## src/rtl/axi_lite_initiator_pkg.sv

```systemverilog
// Shared definitions for the native-bus to AXI4-Lite initiator.
// Also intended for reuse by the memory controller that sits on the other side of the bus.
package axi_lite_initiator_pkg;

  typedef enum logic [2:0] {
    ST_IDLE         = 3'd0,
    ST_RD_ADDR      = 3'd1,
    ST_RD_DATA      = 3'd2,
    ST_WR_ADDR_DATA = 3'd3,
    ST_WR_RESP      = 3'd4,
    ST_DONE         = 3'd5
  } state_e;

  localparam logic [2:0]  PROT_DATA         = 3'b000;
  localparam logic [2:0]  PROT_INSTR        = 3'b100;
  localparam logic [31:0] DEFAULT_ERR_RDATA = 32'hdeadbeef;

  // Instruction fetches are marked in the top bit of the AXI protection field.
  function automatic logic [2:0] prot_for(input logic instr);
    return instr ? PROT_INSTR : PROT_DATA;
  endfunction

endpackage

```

## src/rtl/axi_lite_initiator_timer.sv

```systemverilog
// Watchdog counter for bus transactions.
// expired_o is high during the cycle whose clock edge brings the count up to
// TIMEOUT_CYCLES. The count saturates there. A value of 0 disables the watchdog.
module bus_timeout_timer #(
  parameter int unsigned TIMEOUT_CYCLES = 1024
) (
  input  logic clk_i,
  input  logic rst_ni,
  input  logic clear_i,
  input  logic enable_i,
  output logic expired_o
);

  localparam int unsigned CntW = (TIMEOUT_CYCLES > 0) ? $clog2(TIMEOUT_CYCLES + 1) : 1;
  localparam logic [CntW-1:0] Limit = CntW'(TIMEOUT_CYCLES);
  localparam bit WatchdogOn = (TIMEOUT_CYCLES != 0);

  logic [CntW-1:0] count_q;
  logic [CntW-1:0] count_d;

  // Next count: clear wins, otherwise advance while enabled until the limit is reached.
  always_comb begin
    count_d = count_q;
    if (clear_i) begin
      count_d = '0;
    end else if (enable_i && (count_q != Limit)) begin
      count_d = count_q + CntW'(1);
    end
  end

  assign expired_o = WatchdogOn && enable_i && !clear_i &&
                     (count_q != Limit) && (count_d == Limit);

  // Count register with synchronous active-low reset.
  always_ff @(posedge clk_i) begin
    if (!rst_ni) begin
      count_q <= '0;
    end else begin
      count_q <= count_d;
    end
  end

endmodule

```

## src/rtl/axi_lite_initiator.sv

```systemverilog
// Native valid/ready memory bus to AXI4-Lite master bridge.
// Each native request becomes exactly one AXI read or write transaction.
// A watchdog forces an error completion on a transaction that hangs.
module axi_lite_initiator
  import axi_lite_initiator_pkg::*;
#(
  parameter int unsigned TIMEOUT_CYCLES = 1024,
  parameter logic [31:0] ERR_RDATA      = DEFAULT_ERR_RDATA
) (
  input  logic        CLK,
  input  logic        RSTb,
  input  logic        mem_valid,
  input  logic        mem_instr,
  input  logic [31:0] mem_addr,
  input  logic [31:0] mem_wdata,
  input  logic [3:0]  mem_wstrb,
  output logic        mem_ready,
  output logic [31:0] mem_rdata,
  output logic        bus_error,
  output logic        mem_axi_awvalid,
  input  logic        mem_axi_awready,
  output logic [31:0] mem_axi_awaddr,
  output logic [2:0]  mem_axi_awprot,
  output logic        mem_axi_wvalid,
  input  logic        mem_axi_wready,
  output logic [31:0] mem_axi_wdata,
  output logic [3:0]  mem_axi_wstrb,
  input  logic        mem_axi_bvalid,
  output logic        mem_axi_bready,
  output logic        mem_axi_arvalid,
  input  logic        mem_axi_arready,
  output logic [31:0] mem_axi_araddr,
  output logic [2:0]  mem_axi_arprot,
  input  logic        mem_axi_rvalid,
  output logic        mem_axi_rready,
  input  logic [31:0] mem_axi_rdata
);

  state_e      state_q;
  logic [31:0] addr_q;
  logic [31:0] wdata_q;
  logic [3:0]  wstrb_q;
  logic [2:0]  prot_q;
  logic        awvalid_q;
  logic        wvalid_q;
  logic        arvalid_q;
  logic        bready_q;
  logic        rready_q;
  logic        mem_ready_q;
  logic        bus_error_q;
  logic [31:0] rdata_q;
  logic        aw_done_q;
  logic        w_done_q;
  logic        aw_done_d;
  logic        w_done_d;

  logic        busy;
  logic        resp_now;
  logic        timer_expired;

  assign busy = (state_q == ST_RD_ADDR) || (state_q == ST_RD_DATA) ||
                (state_q == ST_WR_ADDR_DATA) || (state_q == ST_WR_RESP);

  // A response arriving on the same edge as the watchdog takes priority.
  assign resp_now = ((state_q == ST_RD_DATA) && mem_axi_rvalid) ||
                    ((state_q == ST_WR_RESP) && mem_axi_bvalid);

  // Write address and write data handshakes complete independently.
  always_comb begin
    aw_done_d = aw_done_q | (awvalid_q & mem_axi_awready);
    w_done_d  = w_done_q  | (wvalid_q  & mem_axi_wready);
  end

  bus_timeout_timer #(
    .TIMEOUT_CYCLES(TIMEOUT_CYCLES)
  ) u_timer (
    .clk_i    (CLK),
    .rst_ni   (RSTb),
    .clear_i  (state_q == ST_IDLE),
    .enable_i (busy),
    .expired_o(timer_expired)
  );

  // Transaction sequencer with all bus-facing outputs held in registers.
  always_ff @(posedge CLK) begin
    if (!RSTb) begin
      state_q     <= ST_IDLE;
      addr_q      <= '0;
      wdata_q     <= '0;
      wstrb_q     <= '0;
      prot_q      <= '0;
      awvalid_q   <= 1'b0;
      wvalid_q    <= 1'b0;
      arvalid_q   <= 1'b0;
      bready_q    <= 1'b0;
      rready_q    <= 1'b0;
      mem_ready_q <= 1'b0;
      bus_error_q <= 1'b0;
      rdata_q     <= '0;
      aw_done_q   <= 1'b0;
      w_done_q    <= 1'b0;
    end else begin
      mem_ready_q <= 1'b0;
      bus_error_q <= 1'b0;
      if (busy && timer_expired && !resp_now) begin
        awvalid_q   <= 1'b0;
        wvalid_q    <= 1'b0;
        arvalid_q   <= 1'b0;
        bready_q    <= 1'b0;
        rready_q    <= 1'b0;
        mem_ready_q <= 1'b1;
        bus_error_q <= 1'b1;
        if (wstrb_q == 4'b0000) begin
          rdata_q <= ERR_RDATA;
        end
        state_q <= ST_DONE;
      end else begin
        case (state_q)
          ST_IDLE: begin
            if (mem_valid) begin
              addr_q    <= mem_addr;
              wdata_q   <= mem_wdata;
              wstrb_q   <= mem_wstrb;
              prot_q    <= prot_for(mem_instr);
              aw_done_q <= 1'b0;
              w_done_q  <= 1'b0;
              if (mem_wstrb == 4'b0000) begin
                arvalid_q <= 1'b1;
                state_q   <= ST_RD_ADDR;
              end else begin
                awvalid_q <= 1'b1;
                wvalid_q  <= 1'b1;
                state_q   <= ST_WR_ADDR_DATA;
              end
            end
          end
          ST_RD_ADDR: begin
            if (mem_axi_arready) begin
              arvalid_q <= 1'b0;
              rready_q  <= 1'b1;
              state_q   <= ST_RD_DATA;
            end
          end
          ST_RD_DATA: begin
            if (mem_axi_rvalid) begin
              rdata_q     <= mem_axi_rdata;
              rready_q    <= 1'b0;
              mem_ready_q <= 1'b1;
              state_q     <= ST_DONE;
            end
          end
          ST_WR_ADDR_DATA: begin
            aw_done_q <= aw_done_d;
            w_done_q  <= w_done_d;
            if (aw_done_d) begin
              awvalid_q <= 1'b0;
            end
            if (w_done_d) begin
              wvalid_q <= 1'b0;
            end
            if (aw_done_d && w_done_d) begin
              bready_q <= 1'b1;
              state_q  <= ST_WR_RESP;
            end
          end
          ST_WR_RESP: begin
            if (mem_axi_bvalid) begin
              bready_q    <= 1'b0;
              mem_ready_q <= 1'b1;
              state_q     <= ST_DONE;
            end
          end
          ST_DONE: begin
            state_q <= ST_IDLE;
          end
          default: begin
            state_q <= ST_IDLE;
          end
        endcase
      end
    end
  end

  assign mem_ready       = mem_ready_q;
  assign mem_rdata       = rdata_q;
  assign bus_error       = bus_error_q;
  assign mem_axi_awvalid = awvalid_q;
  assign mem_axi_awaddr  = addr_q;
  assign mem_axi_awprot  = prot_q;
  assign mem_axi_wvalid  = wvalid_q;
  assign mem_axi_wdata   = wdata_q;
  assign mem_axi_wstrb   = wstrb_q;
  assign mem_axi_bready  = bready_q;
  assign mem_axi_arvalid = arvalid_q;
  assign mem_axi_araddr  = addr_q;
  assign mem_axi_arprot  = prot_q;
  assign mem_axi_rready  = rready_q;

endmodule

```

## config.mk

```make
export PLATFORM = ihp-sg13g2
export DESIGN_NAME = axi_lite_initiator
export DESIGN_NICKNAME = d
export VERILOG_FILES = /design/src/rtl/axi_lite_initiator_pkg.sv /design/src/rtl/axi_lite_initiator_timer.sv /design/src/rtl/axi_lite_initiator.sv
export SDC_FILE = /design/constraint.sdc
export NUM_CORES = 1
export LEC_CHECK = 0
export BUFFER_PORTS_ARGS = -buffer_cell sg13g2_buf_2
export CAP_MARGIN = 25
export CORE_ASPECT_RATIO = 1.25
export CORE_MARGIN = 20
export CORE_UTILIZATION = 25
export CTS_CLUSTER_SIZE = 5
export DETAILED_ROUTE_END_ITERATION = 8
export PLACE_DENSITY = 0.54
export SYNTH_ARGS = -nofsm -noshare
export SYNTH_HDL_FRONTEND = slang
export SYNTH_SLANG_ARGS = --single-unit
export TNS_END_PERCENT = 1
```

## constraint.sdc

```tcl
create_clock -name CLK -period 5 [get_ports CLK]
set_clock_uncertainty 0.15 [all_clocks]
set_input_delay 0.25 -clock CLK [delete_from_list [all_inputs] [get_ports CLK]]
set_output_delay 0.25 -clock CLK [all_outputs]
set_load 0.02 [all_outputs]
```

==> results_dict.tcl, run 1 <==
set metrics [dict create \
    status "finished, violations left" \
    violations "max-fanout violations" \
    rsz0062_at_grt "no" \
    drt_iter0_drc 239 \
    finalSetupViolCount 0 \
    cap_violations 0 \
    wl_per_cell_um 26.5 \
    nNetsFinal 1198 \
    grt.total_usage 0.0599 \
    clockPowerShare 0.371 \
    syn-cell-area_sq_mm 0.0110 \
    start_util 0.255 \
    power.share.combinational 0.193 \
    ctsHoldBuffers 104 \
    p_per_area_mw_per_mm2 211 \
    cp_common_cell "buf_1" \
    hold_path_class "input port to register" \
    cts_buffer_depth 3 \
    regToRegStartpoint "state_q[1]" \
    rows 61 \
    ctsResizeCount 0 \
    grt_pass1_wl_um 42600 \
    portBuffers 249 \
    drv_fanout 1 \
    die_width_um 228 \
    grt_antenna_before_repair 0 \
    slowest_stage "o21ai_1" \
    drive_above_1_share 0.292 \
    grt_max_degree 17 \
    finalCriticalPeriod_ns 2.29 \
    irDropWorstVdd_uv 3190 \
    crit_start "state_q[1]" \
    synth_xor_area_frac 0.00788 \
    hp-start "RSTb" \
    avgSynthCellArea_sq_um 18.7 \
    antenna_cells 0 \
    hpwl_um 21800 \
    insertion_delay_ns 0.37 \
    grt_remaining_overflow 0 \
    numCtsBuffers 49 \
    cp.buffers_inverters 3 \
    vias_per_cell 4.98 \
    arrival_ns 2.37 \
    synth_comb_area_leader "simple AND/OR/NAND/NOR gates" \
    die_h_um 275 \
    crit_required_ns 5.08 \
    yosys_warnings 1 \
    taps 0 \
    hold_ws_ns 0.0205 \
    ant_nets 0 \
    leakage_nw 1770 \
    synthMuxAreaShare 0.117 \
    gp_congestion 0.564 \
    root_buffer "buf_8" \
    cp_slowest_stage_delay_ns 0.30 \
    htreeDepth 5 \
    ys_ff_latch 124 \
    ios 254 \
    finalCritPeriodShare 0.459 \
    worst_slew_pin_slew_ns 0.494 \
    final_util 0.395 \
    crit_chain "buf_1, o21ai_1, and4_1, nand4_1, a22oi_1, nand3_1, buf_1, buf_1, a21oi_1" \
    yosysSeqAreaShare 0.550 \
    vias 5433 \
    drc 0 \
    first_pass_iters 4 \
    p_sw_frac 0.220 \
    fin_setup_tns_ns 0 \
    clk_pin_slew_ns 0.02 \
    cts_tree "done" \
    crit_type "register to register" \
    postCtsSetupRepairBufs 0 \
    area_delta_synth_final_pct 54.6 \
    slew_headroom 0.803 \
    fillers 2694 \
    dieArea_sq_mm 0.0627 \
    max_freq_ghz 0.436 \
    cp_max_fo 8 \
    synth_compound_area_frac 0.0993 \
    p_sw_mw 0.793 \
    crit_path_end_kind "register" \
    seq_power_share 0.435 \
    core_sq_mm 0.0433 \
    drt_wl_total_um 28900 \
    p_int_mw 2.81 \
    hold_viol_final 0 \
    synth-simple-area-share 0.153 \
    grt_pass1_vias 5882 \
    cp-start-kind "register" \
    maxSlewViolCount 0 \
    yosysUniqueCellTypes 33 \
    path_delay_family "simple AND/OR/NAND/NOR gates" \
    synth_cells 590 \
    cts_num_sinks 124 \
]
area by class of cell:
class,count,area (sq um),share of cell area
tie cells,128,929,0.0544
clock inverters,4,21.8,0.00127
multi-input cells,372,4160,0.244
repair buffers,404,4340,0.254
flip-flops and latches,124,6070,0.356
clock buffers,49,1500,0.0881
inverters,10,54.4,0.00319
registers in the layout, summed over array words and instances (netlist names), 3 cells and up:
| register | cells |
|---|---|
| mem_rdata | 32 |
| mem_axi_wstrb | 4 |
| u_timer.count_q | 11 |
| state_q | 3 |
| mem_axi_araddr | 32 |
| mem_axi_wdata | 32 |
worst paths after layout:
path / to / slack (ns) / cells past startpoint
max: mem_rdata[11] / 2.71 / 9
min: state_q[2] / 0.02 / 3
max reg2reg: mem_rdata[11] / 2.71 / 9
min reg2reg: mem_rdata[14] / 0.15 / 2
power groups by stage:
stage	sequential [mW]	combinational (mW)	clock [mW]
floorplan	1.63	0.386	0
global placement	1.58	0.643	0
detailed placement	1.58	0.642	0
CTS	1.57	0.698	1.36
global route	1.58	0.754	1.41
finish	1.57	0.696	1.34
metal layers:
layer	vias up	track usage	wire, um
Metal5	-	0	0
Metal4	0	0	196
Metal3	49	0.0998	13800
Metal2	2434	0.144	14900
Metal1	2950	-	-
cells in the mapped netlist:
cell,count,share of area
a21o_1,5,0.0057
a21oi_1,22,0.018
a21oi_2,20,0.026
a221oi_1,2,0.0026
a22oi_1,4,0.0039
and2_1,73,0.060
and3_1,3,0.0034
and4_1,4,0.0053
buf_1,67,0.044
buf_16,2,0.0082
buf_2,9,0.0074
buf_4,1,0.0013
buf_8,3,0.0064
dfrbpq_1,124,0.55
inv_1,10,0.0049
mux2_1,71,0.12
nand2_1,11,0.0072
nand2b_1,3,0.0025
nand3_1,26,0.021
nand3b_1,1,0.0011
nand4_1,6,0.0059
nor2_1,42,0.028
nor2_2,1,0.00099
nor2b_1,2,0.0016
nor3_1,10,0.0082
nor4_1,4,0.0039
o21ai_1,52,0.043
or2_1,3,0.0025
or3_1,1,0.0011
tiehi,1,0.00066
tielo,1,0.00066
xnor2_1,3,0.0039
xor2_1,3,0.0039
placed cells by master, fill, tap and decap left out, types with 3 or more instances in the layout:
master         count
nand2_1           11
nor3_1            10
nand4_1            6
dfrbpq_1         124
nor2_1            42
a21o_1             5
a21oi_1           22
buf_1             50
or2_1              3
and4_1             4
and3_1             3
buf_2            249
nand3_1           26
buf_16            16
mux2_1            71
xnor2_1            3
a22oi_1            4
o21ai_1           52
tielo              4
buf_8             33
nor4_1             4
dlygate4sd3_1    105
and2_1            73
nand2b_1           3
xor2_1             3
a21oi_2           20
tiehi            124
inv_1             14
logic make-up after synthesis:
group	count (synthesis)
DFF	124
muxes	71
other	2
xor gates and xnor gates	6
buffers and inverters	92
and+or+nand+nor	190
AOI/OAI and AO/OA	105
per-stage QoR:
step           setup slack [ns]  power (mW)  cell area (sq um)  instances
6_report                   2.71        3.60              17100       1091
5_1_grt                    2.46        3.75              17100       1091
4_1_cts                    2.72        3.63              17100       1090
3_5_place_dp               2.71        2.22              13800        933
3_3_place_gp               2.77        2.22              13800        933
2_1_floorplan              3.36        2.01              12000        716
worst reg2reg max path, stage delays in order, from the launching register on:
cell      delay, ns
dfrbpq_1       0.18
buf_1          0.14
o21ai_1        0.30
and4_1         0.28
nand4_1        0.17
a22oi_1        0.18
nand3_1        0.19
buf_1          0.22
buf_1          0.23
a21oi_1        0.12
Note: power is estimated with default switching activity, not from simulation.
==> inputs of run 2 (changes only) <==
Settings changed: PLACE_DENSITY 0.54 to 0.55.
Clock period 5 ns to 2.1 ns, I/O delays scaled along.
==> run 2 against run 1 <==
The run still ends with max-fanout violations unresolved. Design area is 2.4% higher. Final cell count is 2.7% higher. Worst hold slack better by 0.13 ns. Die area stayed put. Non-clock buffer count is 30 higher. Register-to-register slack worse by 2.5 ns. Worst setup slack worse by 2.5 ns. First-iteration DRC count is 14% higher. Fmax is 19% higher. Combinational power is 150% higher. Via count is 0.90% higher. Critical endpoint is now mem_rdata[12].
==> results_dict.tcl, run 2 (same netlist as run 1, synthesis figures left out) <==
set metrics [dict create \
    status "finished, violations left" \
    violations "max-fanout violations" \
    cp_slowest_stage_delay_ns 0.34 \
    portBuffers 249 \
    final_cell_mix "buf_2, dfrbpq_1, tiehi" \
    core_sq_mm 0.0433 \
    rsz0062_at_grt "yes" \
    start_util 0.255 \
    fillers 2674 \
    hold_ws_ns 0.146 \
    irDropWorstVdd_uv 7660 \
    hp-start "mem_rdata[4]" \
    cp_max_fo 7 \
    nNetsFinal 1228 \
    drt_wl_total_um 28600 \
    ios 254 \
    drt_iter0_drc 273 \
    hold_end "mem_rdata[4]" \
    first_pass_iters 4 \
    cts_buffer_depth 3 \
    ctsResizeCount 0 \
    worst_slew_pin_slew_ns 0.536 \
    leakage_nw 1750 \
    dieArea_sq_mm 0.0627 \
    r2r_slack_ns 0.17 \
    finalCritPeriodShare 0.917 \
    p_sw_frac 0.218 \
    ant_nets 0 \
    drive_above_1_share 0.293 \
    grt_remaining_overflow 0 \
    cp-start-kind "register" \
    crit_chain "and4_1, and4_1, nand4_1, a22oi_1, nand3_1, buf_1, a21oi_1" \
    p_sw_mw 1.88 \
    numCtsBuffers 49 \
    cap_violations 0 \
    wl_per_cell_um 25.6 \
    root_buffer "buf_8" \
    max_freq_ghz 0.519 \
    grt_pass1_vias 5973 \
    cts_num_sinks 124 \
    power.share.combinational 0.201 \
    fin_setup_tns_ns 0 \
    slew_headroom 0.786 \
    maxSlewViolCount 0 \
    grt.total_usage 0.0598 \
    area_delta_synth_final_pct 58.3 \
    slowest_stage "nand3_1" \
    postLayoutCellArea_sq_mm 0.0175 \
    final_common_cell "buf_2" \
    r2r-end "mem_rdata[12]" \
    p_per_area_mw_per_mm2 493 \
    die_width_um 228 \
    grt_max_degree 17 \
    hold_path_class "register to register" \
    rows 61 \
    regToRegStartpoint "u_timer.count_q[3]" \
    drv_fanout 1 \
    p_int_mw 6.74 \
    clockPowerShare 0.367 \
    crit_path_end_kind "register" \
    vias_per_cell 4.89 \
    p_total_mw 8.63 \
    hold_viol_final 0 \
    finalCriticalPeriod_ns 1.93 \
    arrival_ns 2.02 \
    grt_antenna_before_repair 0 \
    htreeDepth 5 \
    drc 0 \
    clk_pin_slew_ns 0.02 \
    finalSetupViolCount 0 \
    crit_type "register to register" \
    placed_area_sq_mm 0.0140 \
    hold_path_depth 2 \
    taps 0 \
    vias 5482 \
    antenna_cells 0 \
    grt_pass1_wl_um 42600 \
    reg2reg_depth 7 \
    crit_required_ns 2.19 \
    seq_power_share 0.433 \
    die_h_um 275 \
    cp_common_cell "and4_1" \
    gp_congestion 0.566 \
    hpwl_um 21900 \
    insertion_delay_ns 0.37 \
    final_util 0.404 \
    cts_tree "done" \
]
## run 2: final cells by class
type,instances,area [sq um],share of cell area
Inverter,10,54.4,0.00311
Clock buffer,49,1500,0.0860
Clock inverter,4,21.8,0.00124
Tie cell,128,929,0.0531
Multi-Input combinational cell,372,4160,0.238
Timing Repair Buffer,434,4750,0.271
Sequential cell,124,6070,0.347
## run 2: routing by layer
| metal | wire (um) | vias to the layer above | global-route usage | part of all wire |
|---|---|---|---|---|
| Metal1 | - | 3015 | - | - |
| Metal4 | 241 | 0 | 0 | 0.0084 |
| Metal2 | 14700 | 2403 | 0.140 | 0.51 |
| Metal3 | 13700 | 64 | 0.103 | 0.48 |
| Metal5 | 0 | - | 0 | 0 |
## run 2: worst max-delay path by stage
stage | startpoint | end | slack [ns] | depth (start not counted)
4_1_cts | state_q[1] | mem_rdata[6] | 0.07 | 7
3_3_place_gp | u_timer.count_q[3] | mem_rdata[15] | 0.21 | 7
2_1_floorplan | u_timer.count_q[0] | mem_rdata[0] | 0.46 | 11
6_report | u_timer.count_q[3] | mem_rdata[12] | 0.17 | 7
5_1_grt | u_timer.count_q[3] | mem_rdata[31] | -0.007 | 7
3_5_place_dp | u_timer.count_q[4] | mem_rdata[25] | 0.16 | 7
## run 2: repair_timing
item,CTS,global route
endpoints found under the hold margin,124,0
setup buffers,0,4
hold buffers,121,0
endpoints found under the setup margin,0,9
## run 2: stage by stage
stage	cells	setup slack, ns
finish	1121	0.174
global route	1121	-0.00731
detailed placement	943	0.155
global placement	943	0.208
CTS	1117	0.0675
floorplan	716	0.459
## run 2: power by group through the flow
stage	Combinational [mW]	Clock, mW	Sequential (mW)
2_1_floorplan	0.919	0	3.87
3_3_place_gp	1.57	0	3.76
5_1_grt	1.88	3.35	3.76
6_report	1.73	3.16	3.73
3_5_place_dp	1.57	0	3.76
4_1_cts	1.73	3.23	3.74
## run 2: worst max-delay path: cells and delay by family (launching register included)
kind,cells,cell delay (ns)
buf+inv,1,0.20
simple gates,4,0.98
compound gates,2,0.26
flops,1,0.22
==> inputs of run 3 (changes only) <==
Settings changed: PLACE_DENSITY 0.55 to 0.54.
Clock period 2.1 ns to 2.12 ns, I/O delays scaled along.
==> run 3 against run 2 <==
The flow still finishes with violations (max-fanout violations). Total power fell by 0.73%. First-iteration DRC count is 13% lower. Core utilization grew 0.32 points. Worst setup slack got worse by 0.049 ns. Sequential share of layout area fell by 0.27 points.
==> results_dict.tcl, run 3 (same netlist as run 1, synthesis figures left out) <==
set metrics [dict create \
    cp_slowest_stage_delay_ns 0.42 \
    area_delta_synth_final_pct 59.6 \
    grt_max_degree 17 \
    hp-start "mem_rdata[8]" \
    drt_wl_total_um 29200 \
    p_total_mw 8.57 \
    r2r_slack_ns 0.13 \
    cp_max_fo 3 \
    finalSetupViolCount 0 \
    placed_area_sq_mm 0.0139 \
    core_sq_mm 0.0433 \
    drive_above_1_share 0.296 \
    slowest_stage "dlygate4sd3_1" \
    seq_power_share 0.432 \
    ios 254 \
    dieArea_sq_mm 0.0627 \
    irDropWorstVdd_uv 6930 \
    cts_tree "done" \
    hold_end "mem_rdata[8]" \
    die_width_um 228 \
    maxSlewViolCount 0 \
    crit_path_end_kind "register" \
    nNetsFinal 1234 \
    start_util 0.255 \
    hold_ws_ns 0.145 \
    grt_pass1_wl_um 43200 \
    htreeDepth 5 \
    cap_violations 0 \
    p_per_area_mw_per_mm2 486 \
    hpwl_um 22100 \
    taps 0 \
    cp_num_cells 7 \
    grt.total_usage 0.0608 \
    ant_nets 0 \
    final_util 0.407 \
    vias_per_cell 4.92 \
    p_sw_mw 1.89 \
    setup_slack_ns 0.125 \
    r2r-end "mem_axi_arvalid" \
    vias 5544 \
    drt_iter0_drc 237 \
    grt_antenna_before_repair 0 \
    crit_type "input port to register" \
    max_freq_ghz 0.501 \
    violations "max-fanout violations" \
    p_int_mw 6.68 \
    cts_buffer_depth 3 \
    gp_congestion 0.569 \
    portBuffers 249 \
    regToRegStartpoint "u_timer.count_q[2]" \
    reg2reg_depth 7 \
    postLayoutCellArea_sq_mm 0.0176 \
    drv_fanout 1 \
    first_pass_iters 4 \
    post-place-ws_ns 0.118 \
    slew_headroom 0.816 \
    grt_remaining_overflow 0 \
    crit_chain "dlygate4sd3_1, buf_2, nor4_1, nand3_1, dlygate4sd3_1, a221oi_1, dlygate4sd3_1" \
    cts_num_sinks 124 \
    final_cell_mix "buf_2, dlygate4sd3_1, dfrbpq_1, tiehi, and2_1" \
    hold_viol_final 0 \
    root_buffer "buf_8" \
    insertion_delay_ns 0.37 \
    crit_required_ns 2.22 \
    cp_common_cell "dlygate4sd3_1" \
    rows 61 \
    cp.buffers_inverters 4 \
    antenna_cells 0 \
    hold_path_class "register to register" \
    final_common_cell "buf_2" \
    worst_slew_pin_slew_ns 0.461 \
    fillers 2621 \
    hold_path_depth 2 \
    clockPowerShare 0.369 \
    numCtsBuffers 49 \
    die_h_um 275 \
    leakage_nw 1750 \
    cp-start-kind "input port" \
    path_delay_family "buffers and inverters" \
    wl_per_cell_um 25.9 \
    rsz0062_at_grt "no" \
    arrival_ns 2.09 \
    status "finished, violations left" \
    fin_setup_tns_ns 0 \
    clk_pin_slew_ns 0.02 \
    power.share.combinational 0.199 \
    p_sw_frac 0.220 \
    drc 0 \
    crit_start "mem_wstrb[0]" \
    dp.cells 942 \
    finalCritPeriodShare 0.941 \
    finalCriticalPeriod_ns 1.99 \
    instances_no_fill 1127 \
    grt_pass1_vias 6104 \
]
==> run 3: changes by cell type in the layout (fill, tap and decap cells not counted) <==
cell,change
dlygate4sd3_1,+9
buf_1,-5
buf_4,+3
and4_1,-2
and4_2,+2
a21o_1,-1
a21o_2,+1
buf_8,-1
or2_1,-1
or2_2,+1
==> run 3: final cells by class <==
cell class | instances | area (sq um) | share of cell area
Clock buffer | 49 | 1500 | 0.0853
Sequential cell | 124 | 6070 | 0.345
Inverter | 10 | 54.4 | 0.00309
Tie cell | 128 | 929 | 0.0527
Multi-Input combinational cell | 372 | 4170 | 0.236
Clock inverter | 4 | 21.8 | 0.00124
Timing Repair Buffer | 440 | 4880 | 0.277
==> run 3: worst max-delay path by stage <==
stage                      end
6_report       mem_axi_arvalid
5_1_grt        mem_axi_arvalid
4_1_cts        mem_axi_arvalid
3_5_place_dp     mem_rdata[11]
3_3_place_gp     mem_rdata[12]
2_1_floorplan     mem_rdata[0]
==> run 3: worst reg2reg max path, stage by stage, from the launching register on <==
cell and delay, ns:
dfrbpq_1 0.22, and4_2 0.25, and4_2 0.24, nand4_1 0.14
a22oi_1 0.19, a21o_2 0.23, a221oi_1 0.06, dlygate4sd3_1 0.40
==> run 3: layer usage <==
metal   global-route usage  vias to the layer above  wire length, um
Metal1                   -                     3028                -
Metal2               0.142                     2469            15100
Metal3               0.104                       47            14000
Metal4                   0                        0              195
Metal5                   0                        -                0
==> run 3: what timing repair did <==
action	4_1_cts	5_1_grt
setup buffers	0	2
resized for setup	0	6
hold buffers	130	0
endpoints found under the setup margin	0	25
hold endpoints to repair	115	0
==> run 3: power groups by stage <==
| stage | clock (mW) | combinational, mW | sequential, mW |
|---|---|---|---|
| 2_1_floorplan | 0 | 0.910 | 3.84 |
| 3_3_place_gp | 0 | 1.55 | 3.72 |
| 3_5_place_dp | 0 | 1.54 | 3.73 |
| 4_1_cts | 3.22 | 1.71 | 3.70 |
| 5_1_grt | 3.35 | 1.85 | 3.73 |
| 6_report | 3.16 | 1.71 | 3.70 |
